$ cat config.mk
export PLATFORM = asap7
export DESIGN_NAME = blood_ph_monitor
export DESIGN_NICKNAME = d
export VERILOG_FILES = /design/src/rtl/blood_ph_monitor_pkg.sv /design/src/rtl/blood_ph_monitor_channel.sv /design/src/rtl/blood_ph_monitor.sv
export SDC_FILE = /design/constraint.sdc
export NUM_CORES = 1
export LEC_CHECK = 0
export ABC_CLOCK_PERIOD_IN_PS = 680
export BUFFER_PORTS_ARGS = -buffer_cell BUFx2_ASAP7_75t_R
export CAP_MARGIN = 20
export CORE_MARGIN = 1.5
export CORE_UTILIZATION = 35
export CORNER = WC
export DETAILED_ROUTE_END_ITERATION = 16
export PLACE_DENSITY_LB_ADDON = 0.08
export REMOVE_ABC_BUFFERS = 1
export SLEW_MARGIN = 20
export SYNTH_ARGS = -nofsm -noshare
export SYNTH_HDL_FRONTEND = slang
export SYNTH_HIERARCHICAL = 1
export SYNTH_MINIMUM_KEEP_SIZE = 0
export SYNTH_SLANG_ARGS = --single-unit
$ cat constraint.sdc
# times in ps, capacitances in fF
create_clock -name clk -period 680 [get_ports clk]
set_input_delay 136 -clock clk [delete_from_list [all_inputs] [get_ports clk]]
set_output_delay 136 -clock clk [all_outputs]
set_load 3 [all_outputs]
$ cat src/rtl/blood_ph_monitor_pkg.sv
// Shared definitions for the blood-pH monitor: channel FSM state encodings
// and the default normal-window constants used by the top and its channels.
package blood_ph_monitor_pkg;

    typedef enum logic [1:0] {
        ST_NORMAL     = 2'd0,
        ST_PEND_ALARM = 2'd1,
        ST_ALARM      = 2'd2,
        ST_PEND_CLEAR = 2'd3
    } ph_state_e;

    localparam int DEF_PH_WIDTH  = 4;
    localparam int DEF_P_LOW     = 6;
    localparam int DEF_P_HIGH    = 9;
    localparam int DEF_Q_LOW     = 5;
    localparam int DEF_Q_HIGH    = 10;
    localparam int DEF_PERSIST   = 3;
    localparam int DEF_EVT_WIDTH = 8;

endpackage

$ cat src/rtl/blood_ph_monitor_channel.sv
// One pH alarm channel: window comparator, N-sample hysteresis FSM with streak
// counter, and a saturating counter of alarm episodes (alarm 0->1 transitions).
module ph_alarm_channel
    import blood_ph_monitor_pkg::*;
#(
    parameter int PH_WIDTH  = DEF_PH_WIDTH,
    parameter int LOW       = DEF_P_LOW,
    parameter int HIGH      = DEF_P_HIGH,
    parameter int PERSIST   = DEF_PERSIST,
    parameter int EVT_WIDTH = DEF_EVT_WIDTH
) (
    input  logic                 clk,
    input  logic                 rst_n,
    input  logic                 sample_valid_i,
    input  logic [PH_WIDTH-1:0]  ph_i,
    input  logic                 clear_i,
    output logic                 raw_o,
    output logic                 alarm_o,
    output logic [EVT_WIDTH-1:0] evt_cnt_o,
    output logic [1:0]           state_o
);

    localparam int SW = $clog2(PERSIST + 1);
    localparam logic [PH_WIDTH-1:0]  LOW_C     = PH_WIDTH'(LOW);
    localparam logic [PH_WIDTH-1:0]  HIGH_C    = PH_WIDTH'(HIGH);
    localparam logic [SW-1:0]        PERSIST_C = SW'(PERSIST);
    localparam logic [EVT_WIDTH-1:0] EVT_MAX   = '1;

    ph_state_e            state_q;
    logic [SW-1:0]        streak_q;
    logic                 raw_q;
    logic                 alarm_q;
    logic [EVT_WIDTH-1:0] evt_q;

    logic [PH_WIDTH-1:0]  ph_g;
    logic                 abn;
    logic [SW-1:0]        streak_inc;
    logic                 streak_done;
    logic [EVT_WIDTH-1:0] evt_d;

    // An idle bus is forced to zero so undriven/X samples never reach the compare.
    always_comb begin
        ph_g = sample_valid_i ? ph_i : '0;
        abn  = !((LOW_C < ph_g) && (ph_g < HIGH_C));
    end

    // Pending states never hold more than PERSIST-1, so the increment cannot wrap.
    assign streak_inc  = streak_q + SW'(1);
    assign streak_done = (streak_inc == PERSIST_C);
    assign evt_d       = (evt_q == EVT_MAX) ? evt_q : evt_q + EVT_WIDTH'(1);

    always_ff @(posedge clk or negedge rst_n) begin
        if (!rst_n) begin
            state_q  <= ST_NORMAL;
            streak_q <= '0;
            raw_q    <= 1'b0;
            alarm_q  <= 1'b0;
            evt_q    <= '0;
        end else if (clear_i) begin
            state_q  <= ST_NORMAL;
            streak_q <= '0;
            raw_q    <= 1'b0;
            alarm_q  <= 1'b0;
            evt_q    <= '0;
        end else if (sample_valid_i) begin
            raw_q <= abn;
            unique case (state_q)
                ST_NORMAL, ST_PEND_ALARM: begin
                    if (!abn) begin
                        state_q  <= ST_NORMAL;
                        streak_q <= '0;
                    end else if (streak_done) begin
                        state_q  <= ST_ALARM;
                        streak_q <= '0;
                        alarm_q  <= 1'b1;
                        evt_q    <= evt_d;
                    end else begin
                        state_q  <= ST_PEND_ALARM;
                        streak_q <= streak_inc;
                    end
                end
                ST_ALARM, ST_PEND_CLEAR: begin
                    if (abn) begin
                        state_q  <= ST_ALARM;
                        streak_q <= '0;
                    end else if (streak_done) begin
                        state_q  <= ST_NORMAL;
                        streak_q <= '0;
                        alarm_q  <= 1'b0;
                    end else begin
                        state_q  <= ST_PEND_CLEAR;
                        streak_q <= streak_inc;
                    end
                end
            endcase
        end
    end

    assign raw_o     = raw_q;
    assign alarm_o   = alarm_q;
    assign evt_cnt_o = evt_q;
    assign state_o   = state_q;

endmodule

$ cat src/rtl/blood_ph_monitor.sv
// Sequential blood-pH monitor: two independent debounced alarm channels (P, Q)
// behind a one-cycle result_valid strobe; dbg_state = {state_q, state_p}.
module blood_ph_monitor
    import blood_ph_monitor_pkg::*;
#(
    parameter int PH_WIDTH  = DEF_PH_WIDTH,
    parameter int P_LOW     = DEF_P_LOW,
    parameter int P_HIGH    = DEF_P_HIGH,
    parameter int Q_LOW     = DEF_Q_LOW,
    parameter int Q_HIGH    = DEF_Q_HIGH,
    parameter int PERSIST   = DEF_PERSIST,
    parameter int EVT_WIDTH = DEF_EVT_WIDTH
) (
    input  logic                 clk,
    input  logic                 rst_n,
    input  logic                 sample_valid,
    input  logic [PH_WIDTH-1:0]  ph_in,
    input  logic                 clear,
    output logic                 result_valid,
    output logic                 raw_p,
    output logic                 raw_q,
    output logic                 alarm_p,
    output logic                 alarm_q,
    output logic [EVT_WIDTH-1:0] evt_cnt_p,
    output logic [EVT_WIDTH-1:0] evt_cnt_q,
    output logic [3:0]           dbg_state
);

    if (!(P_LOW < P_HIGH) || !(Q_LOW < Q_HIGH) ||
        (P_HIGH >= (1 << PH_WIDTH)) || (Q_HIGH >= (1 << PH_WIDTH)) ||
        (P_LOW < 0) || (Q_LOW < 0) || (PERSIST < 1)) begin : g_bad_params
        $error("blood_ph_monitor: illegal window or PERSIST parameters");
    end

    logic       result_valid_q;
    logic [1:0] state_p;
    logic [1:0] state_qch;

    // A sample presented together with clear is dropped, so no result strobe.
    always_ff @(posedge clk or negedge rst_n) begin
        if (!rst_n) begin
            result_valid_q <= 1'b0;
        end else begin
            result_valid_q <= sample_valid && !clear;
        end
    end

    ph_alarm_channel #(
        .PH_WIDTH (PH_WIDTH),
        .LOW      (P_LOW),
        .HIGH     (P_HIGH),
        .PERSIST  (PERSIST),
        .EVT_WIDTH(EVT_WIDTH)
    ) u_chan_p (
        .clk           (clk),
        .rst_n         (rst_n),
        .sample_valid_i(sample_valid),
        .ph_i          (ph_in),
        .clear_i       (clear),
        .raw_o         (raw_p),
        .alarm_o       (alarm_p),
        .evt_cnt_o     (evt_cnt_p),
        .state_o       (state_p)
    );

    ph_alarm_channel #(
        .PH_WIDTH (PH_WIDTH),
        .LOW      (Q_LOW),
        .HIGH     (Q_HIGH),
        .PERSIST  (PERSIST),
        .EVT_WIDTH(EVT_WIDTH)
    ) u_chan_q (
        .clk           (clk),
        .rst_n         (rst_n),
        .sample_valid_i(sample_valid),
        .ph_i          (ph_in),
        .clear_i       (clear),
        .raw_o         (raw_q),
        .alarm_o       (alarm_q),
        .evt_cnt_o     (evt_cnt_q),
        .state_o       (state_qch)
    );

    assign result_valid = result_valid_q;
    assign dbg_state    = {state_qch, state_p};

endmodule

==> impl_metrics.yaml, run 1 <==
sta:
  finalSetupViolations: 0
  fin_setup_tns_ps: 0
  rsz0062_at_grt: "false"
  setup_ws_ps: 243.1
  final_hold_viol_count: 0
  drv_slew: 0
  clock_skew_ps: 7.954
  timing_worst_slew_pin_value_ps: 208.1
  finalWorstPathRequiredPeriod_ps: 436.9
  achievable-frequency_ghz: 2.289
  maxSlewHeadroom_pct: 34.98
  post-route-period-util_pct: 64.25
die:
  die_width_um: 11.59
  die_span_y_um: 11.59
  core_area_um2: 71.41
  rows: 31
  initial_core_util_pct: 36.18
  floorplan.io_pins: 33
  design.die.area_um2: 134.4
drt:
  wl_m4_um: 39
  m2Wirelength_um: 217
  routed_m3_length_um: 230
  drtPass1Iterations: 3
  routed_via_density: 6.141
  routed_wirelength_um: 505
  dr_total_vias: 1867
  route.detailed.drc: 0
  route.antenna.remaining_nets: 0
  initialDrtViolationCount: 46
  wl_per_cell_um: 1.661
power_and_ir_drop:
  p_clk_share_pct: 39.0
  static-leakage-power_uw: 0.3120
  pwr-share-seq_pct: 42.1
  vdd.ir_drop.worst_mv: 0.4665
  powerDensity_mw_per_mm2: 2024
  switching_power_uw: 21.37
  p_int_uw: 39.78
  p_sw_share_pct: 34.77
  combinationalPowerShare_pct: 18.9
worst_setup_path:
  timing.critical_path.arrival_ps: 473
  timing.critical_path.to_type: "register"
  cell_breakdown_of_the_critical_path: "BUFx2, INVx3, OR4x1, OR3x2, OR4x1, AOI21x1"
  timing.critical_path.from_type: "input pin"
  critical_path_peak_fanout: 15
  cp.required_ps: 716
  critical_path.startpoint: "sample_valid"
  reg2reg_from: "u_chan_q/evt_cnt_o[0]"
  critical-path-top-cell-by-count: "OR4x1_ASAP7_75t_R"
  timing_worst_setup_path_type: "input pin to register"
  cpPeakStageDelay_ps: 79
  crit_slowest_cell: "OR4x1_ASAP7_75t_R"
clocking:
  cts_setup_buffers: 0
  clockBufferDepth: 2
  ctsHoldBuffers: 0
  cts_inserted_buffers: 5
  tritoncts_num_sinks: 29
  clkLatencyLatePin_ps: 74
  cts.reportedPaths.clkPinSlew_ps: 42
  htreeDepth: 2
  cts_tree: "built"
  postCtsResizedCells: 0
  clockRootBuffer: "BUFx2_ASAP7_75t_R"
logic_synthesis:
  post_synth.cell_area_avg_um2: 0.1353
  synth-async-reset-ratio_pct: 100.0
  synth.most_common_cell: "INVx1_ASAP7_75t_R"
  synth_top_cell_area_share_pct: 42.55
  synth_top_flop_cell: "DFFASRHQNx1_ASAP7_75t_R"
  synthCells: 191
  synth.top_cells.by_area: "DFFASRHQNx1_ASAP7_75t_R, INVx1_ASAP7_75t_R, OR3x1_ASAP7_75t_R, AOI211x1_ASAP7_75t_R, OA21x2_ASAP7_75t_R"
  synth.lib_cells_used.distinct: 34
  synth.cell_area_um2: 25.84
  synth.ff_latch_count: 29
  post-synth-top-area-cell: "DFFASRHQNx1_ASAP7_75t_R"
  ys_top_cells_by_count: "INVx1_ASAP7_75t_R, DFFASRHQNx1_ASAP7_75t_R, OR3x1_ASAP7_75t_R"
  yosys_warnings: 34
  ys_seq_area_share_pct: 42.55
placement:
  post-dp-hpwl_um: 375.5
  numPortBuffers: 32
  preCtsSetupSlack_ps: 161.2
  placedCellCount: 297
  place.gp.congestion: 0.5411
grt:
  grt_usage_pct: 4.736
  grt_start_max_net_pins: 30
  grt_pass1_vias: 1688
  overflow: 0
  global_route_wire_length_before_repair_um: 827
cells_and_area:
  finish.cell_count_without_fillers: 304
  drive_gt1_share_pct: 30.58
  syn_to_final_growth_pct: 17.55
  diodes: 0
  layout.nets: 250
  multi_input_area_um2: 11.65
  fillers: 423
  layout.area.seq_um2: 10.99
flow_run:
  max_cap_viol_count: 0
run_status:
  status: "finished clean"
hold_path:
  min-delay-path-class: "input pin to asynchronous set/reset pin"
-- per-layer routing --
metal / global-route usage, % / vias to the layer above / part of all wire (%)
M6: 0 / 0 / 0
M1: - / 718 / -
M4: 1.950 / 21 / 7.7
M2: 10.94 / 1038 / 43
M3: 8.690 / 90 / 46
M7: 0 / - / 0
M5: 1.647 / 0 / 3.6
-- per-stage QoR --
step                hold WS, ps  cell area, um^2  utilization (%)  total power [uW]
floorplan                 84.53            25.62                -             34.10
global placement          89.94            29.76            41.67             38.38
detailed placement        90.57            29.76            41.67             38.33
CTS                       89.71            30.37            42.53             62.29
global route              92.99            30.37            42.53             64.28
finish                    86.74            30.37            42.53             61.46
-- cell families (layout without fill, tap and decap cells) --
kind of cell | count (synthesis) | after routing | synth area share, %
other | 3 | 29 | 0.5079
buffers and inverters | 51 | 76 | 11.85
xor gates and xnor gates | 1 | 1 | 0.6208
DFF | 29 | 29 | 42.55
AOI/OAI and AO/OA | 47 | 47 | 21.33
and+or+nand+nor | 60 | 60 | 23.14
-- worst max-delay path, delay by kind of cell --
| kind | cells | cell delay (ps) |
|---|---|---|
| buf+inv | 2 | 93 |
| compound gates | 1 | 20 |
| simple gates | 3 | 222 |
-- placed cells by master (no fill, tap or decap), types with 2 or more instances in the layout --
master / instances
INVx1_ASAP7_75t_R: 33
OR4x2_ASAP7_75t_R: 2
AOI211x1_ASAP7_75t_R: 7
INVx3_ASAP7_75t_R: 2
INVx2_ASAP7_75t_R: 2
AND4x2_ASAP7_75t_R: 4
OR3x1_ASAP7_75t_R: 15
OAI21x1_ASAP7_75t_R: 5
OA211x2_ASAP7_75t_R: 7
DFFASRHQNx1_ASAP7_75t_R: 29
NOR2x1_ASAP7_75t_R: 12
NOR3x1_ASAP7_75t_R: 2
AND3x1_ASAP7_75t_R: 9
AO32x1_ASAP7_75t_R: 3
OR4x1_ASAP7_75t_R: 6
AO21x1_ASAP7_75t_R: 8
BUFx2_ASAP7_75t_R: 38
OA21x2_ASAP7_75t_R: 11
TIEHIx1_ASAP7_75t_R: 29
AOI21x1_ASAP7_75t_R: 5
-- registers in the layout (all words and copies together) (netlist names) --
signal	cells
result_valid	1
u_chan_p/alarm_o	1
u_chan_p/evt_cnt_o	8
u_chan_p/raw_o	1
u_chan_p/state_o	2
u_chan_p/streak_q	2
u_chan_q/alarm_o	1
u_chan_q/evt_cnt_o	8
u_chan_q/raw_o	1
u_chan_q/state_o	2
u_chan_q/streak_q	2
-- worst paths after layout --
path / to / slack, ps / depth (start not counted)
min in group clk: u_chan_q/evt_cnt_o[7] / 89 / 1
max in group asynchronous: u_chan_q/state_o[1] / 532 / 1
setup / recovery: u_chan_q/evt_cnt_o[7] / 243 / 6
hold reg to reg: u_chan_q/evt_cnt_o[7] / 89 / 1
hold / removal: u_chan_p/evt_cnt_o[2] / 87 / 1
setup reg to reg: u_chan_q/evt_cnt_o[1] / 248 / 5
-- power groups by stage --
stage,clock network [uW],logic (uW),registers (uW)
2_1_floorplan,0,7.63,26.5
3_3_place_gp,0,11.7,26.6
3_5_place_dp,0,11.7,26.6
4_1_cts,24.7,11.7,25.9
5_1_grt,26.0,12.4,26.0
6_report,24.0,11.6,25.9
-- area by class of cell --
cell class              count  share of cell area (%)
inverters                  37                   5.617
tie cells                  29                   4.177
repair buffers             32                   7.681
multi-input cells         108                   38.36
clock buffers               7                   2.016
well taps                  62                   5.953
flip-flops and latches     29                   36.20
(Power assumes the default switching activity.)
==> run 2, diff against run 1 <==
--- a/config.mk
+++ b/config.mk
@@ -5,7 +5,8 @@
 export SDC_FILE = /design/constraint.sdc
 export NUM_CORES = 1
 export LEC_CHECK = 0
-export ABC_CLOCK_PERIOD_IN_PS = 680
+export ABC_AREA = 1
+export ABC_CLOCK_PERIOD_IN_PS = 355
 export BUFFER_PORTS_ARGS = -buffer_cell BUFx2_ASAP7_75t_R
 export CAP_MARGIN = 20
 export CORE_MARGIN = 1.5
==> constraint.sdc (replaced) <==
# times in ps, capacitances in fF
create_clock -name clk -period 355 [get_ports clk]
set_input_delay 71 -clock clk [delete_from_list [all_inputs] [get_ports clk]]
set_output_delay 71 -clock clk [all_outputs]
set_load 3 [all_outputs]
==> run 2 against run 1 <==
Against the previous run: routed wire length up 11%; count of clock-buffer cells in the layout is the same; clock power up 95%; area after synthesis grew 19%; largest power group is now combinational cells.
==> impl_metrics.yaml, run 2 <==
run_status:
  status: "finished clean"
sta:
  achievable-frequency_ghz: 2.817
  maxSlewHeadroom_pct: 36.86
  post-route-period-util_pct: 99.98
  finalWorstPathRequiredPeriod_ps: 354.9
  clock_skew_ps: 6.134
  timing_worst_slew_pin_value_ps: 202.1
  final_hold_viol_count: 0
  finalSetupViolations: 0
  setup_ws_ps: 0.06883
  fin_setup_tns_ps: 0
  drv_slew: 0
  rsz0062_at_grt: "true"
logic_synthesis:
  ys_seq_area_share_pct: 35.75
  synthCells: 233
  synth.most_common_cell: "INVx1_ASAP7_75t_R"
  synth-async-reset-ratio_pct: 100.0
  yosys_warnings: 34
  synth.ff_latch_count: 29
  post_synth.cell_area_avg_um2: 0.1320
  synth_top_cell_area_share_pct: 35.75
  synth.top_cells.by_area: "DFFASRHQNx1_ASAP7_75t_R, OAI21x1_ASAP7_75t_R, AOI21x1_ASAP7_75t_R, NOR2x1_ASAP7_75t_R, NAND2x1_ASAP7_75t_R"
  synth.lib_cells_used.distinct: 29
  synth_top_flop_cell: "DFFASRHQNx1_ASAP7_75t_R"
  synth.cell_area_um2: 30.75
  post-synth-top-area-cell: "DFFASRHQNx1_ASAP7_75t_R"
  ys_top_cells_by_count: "INVx1_ASAP7_75t_R, DFFASRHQNx1_ASAP7_75t_R, NOR2x1_ASAP7_75t_R"
cells_and_area:
  diodes: 0
  syn_to_final_growth_pct: 33.81
  layout.nets: 351
  most_common_library_cell_in_the_layout_ignoring_fill_and_taps: "BUFx2_ASAP7_75t_R"
  multi_input_area_um2: 16.81
  layout.area.seq_um2: 10.99
  design_area_um2: 41.14
  final_cell_mix: "BUFx2_ASAP7_75t_R, INVx1_ASAP7_75t_R, DFFASRHQNx1_ASAP7_75t_R, TIEHIx1_ASAP7_75t_R, NOR2x1_ASAP7_75t_R"
  fillers: 510
  drive_gt1_share_pct: 43.73
clocking:
  cts_inserted_buffers: 5
  htreeDepth: 2
  cts.reportedPaths.clkPinSlew_ps: 46
  tritoncts_num_sinks: 29
  clockRootBuffer: "BUFx2_ASAP7_75t_R"
  cts_tree: "built"
  clkLatencyLatePin_ps: 75
  clockBufferDepth: 2
power_and_ir_drop:
  vdd.ir_drop.worst_mv: 1.544
  static-leakage-power_uw: 0.4848
  powerDensity_mw_per_mm2: 4778
grt:
  grt_usage_pct: 4.858
  overflow: 0
  global_route_wire_length_before_repair_um: 961
  grt_start_max_net_pins: 30
  grt_pass1_vias: 2064
drt:
  wl_m4_um: 38
  route.antenna.remaining_nets: 0
  m2Wirelength_um: 245
  route.detailed.drc: 0
  wl_per_cell_um: 1.367
  initialDrtViolationCount: 18
  drtPass1Iterations: 2
  dr_total_vias: 2119
  routed_via_density: 5.156
  routed_m3_length_um: 260
  routed_wirelength_um: 562
worst_setup_path:
  reg2reg_from: "u_chan_q/evt_cnt_o[0]"
  timing_worst_setup_path_type: "register to register"
  timing.critical_path.to_type: "register"
  worst-r2r-setup-slack_ps: 0.07
  timing.critical_path.from_type: "register"
  critical_path_peak_fanout: 7
  reg2reg_depth: 8
  cp.required_ps: 402
  reg2reg_to: "u_chan_q/evt_cnt_o[1]"
  timing.critical_path.arrival_ps: 402
placement:
  post-dp-hpwl_um: 442.5
  numPortBuffers: 32
  place.gp.congestion: 0.5188
  preCtsSetupSlack_ps: -6.912
  placed_area_um2: 38.37
die:
  die_width_um: 12.37
  die_span_y_um: 12.37
  core_area_um2: 85.76
  rows: 34
  design.die.area_um2: 153.1
  floorplan.io_pins: 33
  initial_core_util_pct: 35.85
hold_path:
  min-delay-path-class: "input pin to asynchronous set/reset pin"
flow_run:
  max_cap_viol_count: 0
-- run 2: worst max path at each step --
stage	slack, ps	to	depth (start not counted)	start
2_1_floorplan	-11	u_chan_p/evt_cnt_o[0]	6	u_chan_p/evt_cnt_o[1]
3_3_place_gp	-3	u_chan_p/evt_cnt_o[1]	8	ph_in[2]
3_5_place_dp	-7	u_chan_p/evt_cnt_o[2]	8	ph_in[2]
4_1_cts	-4	u_chan_q/evt_cnt_o[5]	8	u_chan_q/evt_cnt_o[0]
5_1_grt	-17	u_chan_q/evt_cnt_o[6]	8	u_chan_q/evt_cnt_o[0]
6_report	0.07	u_chan_q/evt_cnt_o[1]	8	u_chan_q/evt_cnt_o[0]
-- run 2: kinds of logic (layout without fill, tap and decap cells) --
| kind of cell | count (synthesis) | count (layout) | share of synthesized area [%] |
|---|---|---|---|
| other | 3 | 29 | 0.4267 |
| xor gates and xnor gates | 7 | 7 | 3.651 |
| buffers and inverters | 55 | 139 | 9.341 |
| and+or+nand+nor | 82 | 82 | 29.68 |
| DFF | 29 | 29 | 35.75 |
| AOI/OAI and AO/OA | 57 | 57 | 21.15 |
-- run 2: where the power goes --
| part | internal [uW] | total (uW) | switching (uW) |
|---|---|---|---|
| sequential | 60.8 | 66.3 | 5.39 |
| combinational | 36.1 | 83.5 | 47.0 |
| clock | 20.7 | 46.8 | 26.0 |
-- run 2: repair_timing --
| item | 4_1_cts | 5_1_grt |
|---|---|---|
| setup buffers | 10 | 9 |
| resized for setup | 20 | 16 |
| hold buffers | 0 | 0 |
| pin swaps | 8 | 11 |
| setup endpoints to repair | 13 | 23 |
-- run 2: per-layer routing --
metal | vias up | share of wire, % | global-route usage [%]
M4 | 22 | 6.8 | 2.043
M3 | 59 | 46 | 9.218
M6 | 0 | 0 | 0
M7 | - | 0 | 0
M1 | 905 | - | -
M5 | 0 | 3.2 | 1.456
M2 | 1133 | 44 | 11.07
-- run 2: cell type report --
| type | count | area share, % |
|---|---|---|
| repair buffers | 85 | 17.15 |
| well taps | 68 | 4.819 |
| flip-flops and latches | 29 | 26.72 |
| inverters | 47 | 5.882 |
| multi-input cells | 146 | 40.86 |
| tie cells | 29 | 3.083 |
| clock buffers | 7 | 1.488 |
-- run 2: stage by stage --
step                      util, %  power [uW]  hold slack (ps)  std cells
after detailed placement    44.75       145.4            83.50        385
after CTS                   46.75       196.5            30.76        402
after floorplan                 -       120.3            42.75        251
after global placement      44.75       145.2            82.01        385
after global routing        47.98       206.3            28.72        411
final                       47.98       196.6            26.40        411
-- run 2: critical path: stages, from the launching register on --
cell and delay, ps:
DFFASRHQNx1_ASAP7_75t_R 103, BUFx3_ASAP7_75t_R 42, NOR2x2_ASAP7_75t_R 21, NAND2x2_ASAP7_75t_R 26, NOR2x2_ASAP7_75t_R 24, NAND2x2_ASAP7_75t_R 18
NAND3x2_ASAP7_75t_R 47, OAI21x1_ASAP7_75t_R 26, NOR2x1_ASAP7_75t_R 19
==> run 3, diff against run 2 <==
--- a/config.mk
+++ b/config.mk
@@ -10,7 +10,7 @@
 export BUFFER_PORTS_ARGS = -buffer_cell BUFx2_ASAP7_75t_R
 export CAP_MARGIN = 20
 export CORE_MARGIN = 1.5
-export CORE_UTILIZATION = 35
+export CORE_UTILIZATION = 33
 export CORNER = WC
 export DETAILED_ROUTE_END_ITERATION = 16
 export PLACE_DENSITY_LB_ADDON = 0.08
==> run 3 against run 2 <==
Against the previous run: the run now ends with setup timing unresolved; die area up 4.6%; worst setup slack worse by 6.3 ps; critical path depth down 5; register-to-register slack worse by 6 ps; maximum frequency down 1.8%; clock power up 31%; non-clock buffer count unchanged; final cell count up 0.73%; sequential power down 0.6%; combinational power down 4.1%; clock skew up 1.4 ps; critical endpoint is now evt_cnt_p[1].
==> impl_metrics.yaml, run 3 (synthesized netlist as in run 2, its figures left out) <==
hold_path:
  min-delay-path-class: "input pin to asynchronous set/reset pin"
worst_setup_path:
  reg2reg_from: "u_chan_p/evt_cnt_o[0]"
  timing.critical_path.to_type: "output port"
  cp.required_ps: 284
  cpPeakStageDelay_ps: 113
  crit_slowest_cell: "DFFASRHQNx1_ASAP7_75t_R"
  timing.critical_path.from_type: "register"
  critical-path-top-cell-by-count: "BUFx2_ASAP7_75t_R"
  critical_path_peak_fanout: 2
  timing.critical_path.max_delay_family: "flip-flops"
  cp_num_buf_inv: 3
  critical_path.startpoint: "u_chan_p/evt_cnt_o[1]"
  cell_breakdown_of_the_critical_path: "BUFx2, INVx1, BUFx2"
  timing_worst_setup_path_type: "register to output port"
  timing.critical_path.arrival_ps: 290
clocking:
  clkLatencyLatePin_ps: 75
  htreeDepth: 2
  cts_inserted_buffers: 5
  clockBufferDepth: 2
  tritoncts_num_sinks: 29
  clockRootBuffer: "BUFx2_ASAP7_75t_R"
  cts_tree: "built"
  ctsHoldBuffers: 0
  cts.reportedPaths.clkPinSlew_ps: 47
cells_and_area:
  finish.cell_count_without_fillers: 414
  layout.nets: 351
  diodes: 0
  most_common_library_cell_in_the_layout_ignoring_fill_and_taps: "BUFx2_ASAP7_75t_R"
  syn_to_final_growth_pct: 35.04
  drive_gt1_share_pct: 44.48
  final_cell_mix: "BUFx2_ASAP7_75t_R, INVx1_ASAP7_75t_R, DFFASRHQNx1_ASAP7_75t_R, TIEHIx1_ASAP7_75t_R"
sta:
  setup_ws_ps: -6.272
  final_hold_viol_count: 0
  finalWorstPathRequiredPeriod_ps: 361.3
  drv_slew: 0
  post-route-period-util_pct: 101.8
  rsz0062_at_grt: "true"
  achievable-frequency_ghz: 2.768
  fin_setup_tns_ps: -32.24
  clock_skew_ps: 7.514
  final.hold.worst_slack_ps: 26.19
  finalSetupViolations: 9
  maxSlewHeadroom_pct: 34.94
  timing_worst_slew_pin_value_ps: 208.2
placement:
  numPortBuffers: 32
  place.gp.congestion: 0.5184
  post-dp-hpwl_um: 448.8
  preCtsSetupSlack_ps: -12.24
  placedCellCount: 391
drt:
  routed_wirelength_um: 571
  routed_via_density: 5.164
  dr_total_vias: 2138
  drtPass1Iterations: 2
  wl_per_cell_um: 1.379
  initialDrtViolationCount: 19
  route.antenna.remaining_nets: 0
  route.detailed.drc: 0
power_and_ir_drop:
  powerDensity_mw_per_mm2: 4998
  vdd.ir_drop.worst_mv: 1.435
  static-leakage-power_uw: 0.4879
grt:
  overflow: 0
  grt_usage_pct: 4.619
  grt_start_max_net_pins: 30
  global_route_wire_length_before_repair_um: 991
  grt_pass1_vias: 2130
flow_run:
  max_cap_viol_count: 0
run_status:
  status: "complete, but fails checks"
  failed_checks: "setup timing"
die:
  die_width_um: 12.65
  floorplan.io_pins: 33
  design.die.area_um2: 160.1
  rows: 35
  die_span_y_um: 12.65
  initial_core_util_pct: 33.85
  core_area_um2: 90.83
## run 3: changes by cell type in the layout (fill, tap and decap cells not counted), sizes merged
cell and delta:
BUF +1
## run 3: worst register-to-register path, stage by stage, from the launching register on
cell and delay, ps:
DFFASRHQNx1_ASAP7_75t_R 102, BUFx3_ASAP7_75t_R 39, NOR2x2_ASAP7_75t_R 20, NAND3x2_ASAP7_75t_R 22, NOR3x1_ASAP7_75t_R 32, NAND2x1_ASAP7_75t_R 25
AOI21x1_ASAP7_75t_R 42, NAND2x1_ASAP7_75t_R 33, NAND2x2_ASAP7_75t_R 19
## run 3: what timing repair did
item                                    CTS  global route
endpoints found under the setup margin   14            25
gates resized for setup                  16            19
pin swaps                                14            22
setup buffers                             9             7
## run 3: where the power goes
part           switching [uW]  internal, uW
Clock                    26.3          35.2
Sequential               5.03          60.8
Combinational            46.7          33.1
## run 3: final cells by class
| cell class | count | area, um^2 |
|---|---|---|
| tap | 70 | 2.041 |
| multi-input combinational | 146 | 17.00 |
| tie | 29 | 1.268 |
| inverter | 47 | 2.391 |
| fill | 534 | 49.31 |
| timing repair buffer | 85 | 6.911 |
| sequential | 29 | 10.99 |
| clock buffer | 8 | 0.9185 |
## run 3: per-stage QoR
step                utilization [%]  power (uW)  instance area (um^2)
floorplan                         -       120.3                 31.27
finish                        45.71       207.5                 41.52
global placement              42.49       145.7                 38.59
CTS                           44.48       209.8                 40.40
detailed placement            42.49       145.7                 38.59
global route                  45.71       217.6                 41.52
## run 3: worst paths after layout
path,to,slack (ps),depth (start not counted)
worst max register to register,u_chan_p/evt_cnt_o[2],-6,8
worst min register to register,u_chan_p/state_o[0],82,1
worst min-delay path,u_chan_p/state_o[0],26,1
worst max-delay path,evt_cnt_p[1],-6,3
max in group asynchronous,u_chan_q/alarm_o,277,1
min in group clk,result_valid,34,2
## run 3: layer usage
layer / share of wire [%] / track usage [%] / up-vias / wire [um]
M5: 3.2 / 1.382 / 0 / 18
M6: 0 / 0 / 0 / 0
M7: 0 / 0 / - / 0
M4: 5.6 / 1.784 / 22 / 32
M3: 47 / 8.775 / 63 / 271
M1: - / - / 905 / -
M2: 44 / 10.67 / 1148 / 249
